--- config.mk ---
export PLATFORM = asap7
export DESIGN_NAME = status_flag_unit
export DESIGN_NICKNAME = d
export VERILOG_FILES = /design/src/rtl/cpu_pkg.sv /design/src/rtl/branch_cond.sv /design/src/rtl/status_flag_unit.sv
export SDC_FILE = /design/constraint.sdc
export NUM_CORES = 1
export LEC_CHECK = 0
export BUFFER_PORTS_ARGS = -buffer_cell BUFx4_ASAP7_75t_R
export CORE_UTILIZATION = 40
export CORNER = TC
export CTS_CLUSTER_DIAMETER = 25
export DETAILED_ROUTE_END_ITERATION = 8
export PLACE_DENSITY = 0.77
export SYNTH_ARGS = -nofsm -noshare
export SYNTH_HDL_FRONTEND = slang
export SYNTH_SLANG_ARGS = --single-unit
--- constraint.sdc ---
# times in ps, capacitances in fF
create_clock -name CLK -period 215 [get_ports CLK]
set_input_delay 43 -clock CLK [delete_from_list [all_inputs] [get_ports CLK]]
set_output_delay 43 -clock CLK [all_outputs]
set_load 0.5 [all_outputs]
--- src/rtl/cpu_pkg.sv ---
// Shared definitions for the NES CPU core: status-register bit positions,
// set/clear opcode encodings, branch selector fields and the reset value of P.
// Latency: n/a (package). Backpressure: n/a.
package cpu_pkg;

  // Bit positions inside P = {N,V,1,B,D,I,Z,C}
  localparam int P_C = 0;
  localparam int P_Z = 1;
  localparam int P_I = 2;
  localparam int P_D = 3;
  localparam int P_B = 4;
  localparam int P_U = 5;
  localparam int P_V = 6;
  localparam int P_N = 7;

  // P after reset: I=1 and the unused bit 5 set
  localparam logic [7:0] RESET_P_DEFAULT = 8'h24;

  // Explicit flag set/clear instructions
  typedef enum logic [2:0] {
    SC_NONE = 3'd0,
    SC_CLC  = 3'd1,
    SC_SEC  = 3'd2,
    SC_CLI  = 3'd3,
    SC_SEI  = 3'd4,
    SC_CLV  = 3'd5,
    SC_CLD  = 3'd6,
    SC_SED  = 3'd7
  } sc_op_e;

  // BR_cond is opcode[7:5]: [2:1] picks the flag, [0] is the value that takes the branch
  localparam int BR_SEL_MSB = 2;
  localparam int BR_SEL_LSB = 1;
  localparam int BR_VAL_BIT = 0;

  typedef enum logic [1:0] {
    BR_FLAG_N = 2'b00,
    BR_FLAG_V = 2'b01,
    BR_FLAG_C = 2'b10,
    BR_FLAG_Z = 2'b11
  } br_flag_e;

endpackage

--- src/rtl/branch_cond.sv ---
// Purpose: decides whether a 6502 conditional branch is taken from BR_cond and P.
// Latency: combinational. Backpressure: none.
// Ports: br_cond_i (opcode[7:5]), p_i (status register), br_take_o (taken).
module branch_cond
  import cpu_pkg::*;
(
  input  logic [2:0] br_cond_i,
  input  logic [7:0] p_i,
  output logic       br_take_o
);

  logic sel_flag;
  br_flag_e sel;

  // Only N, V, Z and C can be branched on
  logic unused_p;
  assign unused_p = ^{p_i[P_U], p_i[P_B], p_i[P_D], p_i[P_I]};

  assign sel = br_flag_e'(br_cond_i[BR_SEL_MSB:BR_SEL_LSB]);

  always_comb begin
    sel_flag = 1'b0;
    case (sel)
      BR_FLAG_N: sel_flag = p_i[P_N];
      BR_FLAG_V: sel_flag = p_i[P_V];
      BR_FLAG_C: sel_flag = p_i[P_C];
      BR_FLAG_Z: sel_flag = p_i[P_Z];
      default:   sel_flag = 1'b0;
    endcase
    br_take_o = (sel_flag == br_cond_i[BR_VAL_BIT]);
  end

endmodule

--- src/rtl/status_flag_unit.sv ---
// Purpose: 6502 status register P with ALU commit, bus load, set/clear, BIT,
//   interrupt I-set, push image, branch evaluation and the delayed I mask.
// Latency: flag writes visible on P_q one cycle after the enabling edge; P_push/BR_take combinational.
// Backpressure: none; STEP_en=0 freezes every register.
// Ports: CLK/RST_n (sync active-low), STEP_en, SYNC, ALU {RES,Cout,OVFout},
//   enables {NZ_en,C_en,V_en,BIT_en,PLD_en,RTI_en,INT_SEI}, SC_op, DB, BRK_flag,
//   BR_cond -> P_q, P_push, BR_take, I_mask.
module status_flag_unit
  import cpu_pkg::*;
#(
  parameter logic [7:0] RESET_P = RESET_P_DEFAULT
) (
  input  logic       CLK,
  input  logic       RST_n,
  input  logic       STEP_en,
  input  logic       SYNC,
  input  logic [7:0] RES,
  input  logic       Cout,
  input  logic       OVFout,
  input  logic       NZ_en,
  input  logic       C_en,
  input  logic       V_en,
  input  logic       BIT_en,
  input  logic [7:0] DB,
  input  logic       PLD_en,
  input  logic       RTI_en,
  input  logic [2:0] SC_op,
  input  logic       INT_SEI,
  input  logic       BRK_flag,
  input  logic [2:0] BR_cond,
  output logic [7:0] P_q,
  output logic [7:0] P_push,
  output logic       BR_take,
  output logic       I_mask
);

  sc_op_e     sc;
  logic       res_zero;
  logic       n_d, v_d, d_d, i_d, z_d, c_d;
  logic [7:0] p_d;
  logic       i_mask_q, i_mask_d;

  // Bits 5 and 4 of a pulled P are not stored
  logic unused_db;
  assign unused_db = ^DB[5:4];

  assign sc       = sc_op_e'(SC_op);
  assign res_zero = (RES == 8'h00);

  // Per-flag priority: PLD > INT_SEI > set/clear > BIT > ALU. Each flag only
  // lists the sources that can write it, so lower sources still reach flags
  // that a higher source leaves alone.
  always_comb begin
    n_d = PLD_en ? DB[P_N] :
          BIT_en ? DB[7]   :
          NZ_en  ? RES[7]  : P_q[P_N];

    v_d = PLD_en        ? DB[P_V] :
          (sc == SC_CLV) ? 1'b0   :
          BIT_en        ? DB[6]   :
          V_en          ? OVFout  : P_q[P_V];

    z_d = PLD_en            ? DB[P_Z]  :
          (BIT_en || NZ_en) ? res_zero : P_q[P_Z];

    c_d = PLD_en         ? DB[P_C] :
          (sc == SC_CLC) ? 1'b0    :
          (sc == SC_SEC) ? 1'b1    :
          C_en           ? Cout    : P_q[P_C];

    i_d = PLD_en         ? DB[P_I] :
          INT_SEI        ? 1'b1    :
          (sc == SC_CLI) ? 1'b0    :
          (sc == SC_SEI) ? 1'b1    : P_q[P_I];

    d_d = PLD_en         ? DB[P_D] :
          (sc == SC_CLD) ? 1'b0    :
          (sc == SC_SED) ? 1'b1    : P_q[P_D];

    p_d = {n_d, v_d, 1'b1, 1'b0, d_d, i_d, z_d, c_d};
  end

  // The poller sees I from before this edge's update, giving the one-instruction
  // delay after CLI/SEI/PLP; RTI and interrupt entry bypass that delay.
  always_comb begin
    i_mask_d = i_mask_q;
    if (PLD_en && RTI_en) begin
      i_mask_d = DB[P_I];
    end else if (INT_SEI) begin
      i_mask_d = 1'b1;
    end else if (SYNC) begin
      i_mask_d = P_q[P_I];
    end
  end

  always_ff @(posedge CLK) begin
    if (!RST_n) begin
      P_q      <= RESET_P;
      i_mask_q <= 1'b1;
    end else if (STEP_en) begin
      P_q      <= p_d;
      i_mask_q <= i_mask_d;
    end
  end

  assign I_mask = i_mask_q;
  assign P_push = {P_q[P_N], P_q[P_V], 1'b1, BRK_flag, P_q[P_D], P_q[P_I], P_q[P_Z], P_q[P_C]};

  branch_cond u_branch_cond (
    .br_cond_i (BR_cond),
    .p_i       (P_q),
    .br_take_o (BR_take)
  );

endmodule

* Yosys cells after proc, flatten, opt, wreduce, memory -nomap -nowiden
Cells that the tools add are included.
** Word-level totals
- Register bits :: 7
- Word-level logic and storage cells :: 60
** Cells by class
- Mux-type cells :: 24
- Equal/unequal tests :: 11
- Reduce and logical (&&, ||, !) cells :: 18
** Operator list (number)
- $mux 1 :: 23
- $reduce_and 2->1 :: 7
- $eq 3x3->1 const B :: 4
- $reduce_bool 4->1 :: 3
- $reduce_bool 3->1 :: 3
- $logic_not 8->1 :: 1
- $eq 3x2->1 const B :: 2
- $eq 2x2->1 const B :: 2
- $pmux 1 s4 :: 1
- $eq 3x1->1 const B :: 1
- $eq 2x1->1 const B :: 1
- $logic_not 2->1 :: 1
- $reduce_bool 2->1 :: 1
- $eq 1x1->1 :: 1
- $logic_and 1x1->1 :: 1
- $logic_or 1x1->1 :: 1

* Depth between registers and ports, before layout
- Depth in word-level cells :: 5
- Gate-level depth with buffers :: 5

* Modules after synthesis
A second synthesis with hierarchy kept.
** Unflattened totals
- Cells, all modules :: 95
- Area total of the unflattened synthesis :: 9.710 µm²
** By module, submodules not included
- status_flag_unit :: area each 8.938 µm², sequential area each 2.041 µm², times used 1, cells an instance 86
- branch_cond :: area each 0.773 µm², sequential area each 0.000 µm², times used 1, cells an instance 9

* Least setup slack after synthesis
OpenSTA, ideal clock, no wires.
- Path kind :: register -> output
- Start :: register P_q[0]
- End :: output BR_take
- Required time :: 172.0 ps
- Stages on the path, launching flop included :: 5
- Data arrival time :: 146.1 ps
- Buffers on the path :: 0
- Setup slack :: 25.9 ps
- Path through :: DFFHQNx1 > NAND2x1 > OA211x2 > AO21x1 > XNOR2x2
** Between the ends
- Cells in the longest elaborated chain, start to end :: 2
** Ends and longest elaborated chain
- from (decl) :: line status_flag_unit.sv:31 : output logic [7:0] P_q,
- from (signal assigned) :: line status_flag_unit.sv:101 : P_q <= p_d;
- $pmux 1 s4 :: line branch_cond.sv:23 : case (sel)
- $eq 1x1->1 :: line branch_cond.sv:30 : br_take_o = (sel_flag == br_cond_i[BR_VAL_BIT]);
- to (decl) :: line status_flag_unit.sv:33 : output logic BR_take,
No other way between the ends.

* Worst setup path after layout
Ends and elaborated chain as after synthesis.

==> out/results.txt <==
Die H = 6.927 microns
Post-Layout Inst Area = 14.94 sq um
violated checks = setup timing
row cnt = 17
gp weighted congestion = 0.4576
Final Max Tran Viols = 0
CP Capture Type = output pin
unrepaired setup endpoints after global routing = true
crit-path leading delay family = compound AO/OA/AOI/OAI gates
sequential area share after synthesis = 21.02%
FF+latch count, synth = 7
Fillers = 156
Hold Slack = 37.05 ps
startpoint types = register
multi-input combinational cell area = 5.905 sq um
commonest non-fill, non-tap cell in the layout = BUFx4
CTS root buffer = BUFx2
Ys Warns = 1
Layout Nets = 172
DP HPWL = 206.3 microns
I/O pin count = 54
fmax = 3.996 GHz
Antenna Cells = 0
Die ar. = 47.98 sq um
starting DRC count in detailed routing = 27
CTS Buffer Depth = 2
Yosys cell types = 23
most frequent cells in the layout = BUFx4, AO21x1, INVx1
worst-skew pair later-pin latency = 37 ps
Final Cycle Share = 116.4%
post-DR wirelength/cell = 1.343 microns
Reg clk slew, reported paths = 15 ps
htree depth = 1
dpl cell area = 14.61 sq um
Clock Skews = 0.1445 ps
mean area per synthesized cell = 0.1033 sq um
leading area contributor after synthesis = DFFHQNx1
Tmin final = 250.3 ps
r2r setup slk = 44 ps
CTS Buf Count = 3
Starting Density = 43.53%
Final Hold Fails = 0
adder-cell share of the synthesized area = 0%
actual slew at the worst max-slew pin = 47.11 ps
post-synthesis simple-gate area fraction = 20.57%
Post-Syn Instances = 94
Critical-path top delay cell = DFFHQNx1
status = finished with violations
Setup-failing EPs final = 1
Worst path max stage delay = 56 ps
Die Span X = 6.927 microns
ordered cell list for the critical path = NAND2x1 > OA211x2 > AO21x1 > XNOR2x2 > BUFx6f
pin count of the biggest net entering global routing = 15
Vias = 909
drt drc = 0
Synth area leaders = DFFHQNx1, AO21x1, OA21x2
CTS tree = built
post-synthesis compound-gate area fraction = 36.79%
post-route setup slack = -35.28 ps
# Post-CTS Setup Buffers = 0
maximum VDD drop = 0.003225 V
Critical Path RT = 172 ps
Slew headroom = 85.28%
post-synthesis cell area = 9.710 sq um
Core ar. = 22.31 sq um
clock sink count = 7
largest family of logic cells by synthesized area = compound AO/OA/AOI/OAI gates
synthesis-to-finish area growth = 53.91%
first-pass GRT wire length = 395 microns
IO buf count = 46
Yosys top cell area share = 21.02%
drt total wl = 227 microns
total of max-cap violations = 0
post-synthesis xor/xnor area fraction = 3.453%
Power Density = 9144 nW/um^2
FF+latch area = 2.041 sq um
Bufs and invs on worst path = 1
Pleak = 0.01375 uW
Hold WC Path Type = primary input to register
Vias/cell = 5.379
First-pass DRT Iterations = 3
critical path type = register to output pin
layout cell share with drive strength beyond 1 = 55.56%
Worst Path Max Fanout = 2
antenna-violating nets left = 0
CP Data Arrival Time = 207 ps
vias in the first global route = 957
grt total ovfl = 0
gr usage total = 6.292%
-- where the power goes --
group          leakage [uW]  internal (uW)  switching [uW]
Combinational        0.0119           39.6            20.3
Clock              0.000273           18.7            14.2
Sequential          0.00157           42.2            1.66
-- registers in the layout, summed over array words and instances (netlist names) --
name	flops
I_mask	1
P_q	6
-- Yosys cell counts --
| library cell | number |
|---|---|
| AO21x1 | 14 |
| INVx1 | 12 |
| BUFx2 | 11 |
| OA21x2 | 9 |
| DFFHQNx1 | 7 |
| OA211x2 | 6 |
| NAND2x1 | 5 |
| OR3x1 | 4 |
| AND2x2 | 3 |
| OAI21x1 | 3 |
| OR4x1 | 3 |
| AND4x1 | 2 |
| AOI21x1 | 2 |
| BUFx6f | 2 |
| NOR2x1 | 2 |
| OR2x2 | 2 |
| AND3x1 | 1 |
| AO221x1 | 1 |
| INVx2 | 1 |
| TIEHIx1 | 1 |
| TIELOx1 | 1 |
| XNOR2x2 | 1 |
| XOR2x1 | 1 |
-- final cells by class --
class                   instances  share of cell area [%]
well taps                      34                   6.634
inverters                      13                   3.902
tie cells                       3                  0.8780
flip-flops and latches          7                   13.66
repair buffers                 49                   33.46
clock buffers                   4                   1.951
multi-input cells              59                   39.51
-- per-stage QoR --
stage | TNS (ps) | setup slack (ps) | util [%] | total power, uW | instances
6_report | -35.28 | -35.28 | 66.99 | 136.7 | 169
5_1_grt | -41.79 | -41.79 | 66.99 | 142.1 | 169
4_1_cts | -39.14 | -39.14 | 66.99 | 137.4 | 169
3_5_place_dp | -10.70 | -10.70 | 65.49 | 104.4 | 165
3_3_place_gp | -9.199 | -9.199 | 65.49 | 103.7 | 165
2_1_floorplan | 0 | 25.94 | - | 76.73 | 95
-- what timing repair did --
action | CTS | global route
cloned | 0 | 0
hold buffers | 0 | 0
endpoints found under the setup margin | 1 | 1
endpoints found under the hold margin | 0 | 0
resized for setup | 2 | 0
pin swaps | 3 | 3
-- worst register-to-register path, delay by kind of cell (launching register included) --
kind | cells | stage delay [ps]
AND/OR/NAND/NOR | 1 | 28
AO/OA/AOI/OAI | 2 | 55
flip-flops | 1 | 68
buffers and inverters | 1 | 17
-- final timing paths --
| path | startpoint | endpoint | depth (start not counted) |
|---|---|---|---|
| setup / recovery | P_q[0] | BR_take | 5 |
| hold / removal | RST_n | P_q[6] | 2 |
| setup reg to reg | P_q[2] | P_q[2] | 4 |
| hold reg to reg | I_mask | I_mask | 2 |
-- cell families (layout without fill, tap and decap cells) --
| logic type | after synthesis | count (layout) |
|---|---|---|
| XOR/XNOR | 2 | 2 |
| flip-flops | 7 | 7 |
| AO/OA/AOI/OAI | 35 | 35 |
| buffers and inverters | 26 | 66 |
| AND/OR/NAND/NOR | 22 | 22 |
| other | 2 | 3 |
-- per-layer routing --
metal	vias up	routed length (microns)	GRT usage [%]
M5	0	27	5.604
M2	427	85	12.91
M3	63	97	11.18
M7	-	0	0
M1	388	-	-
M6	0	0	0
M4	31	17	1.458
(Power assumes the default switching activity.)
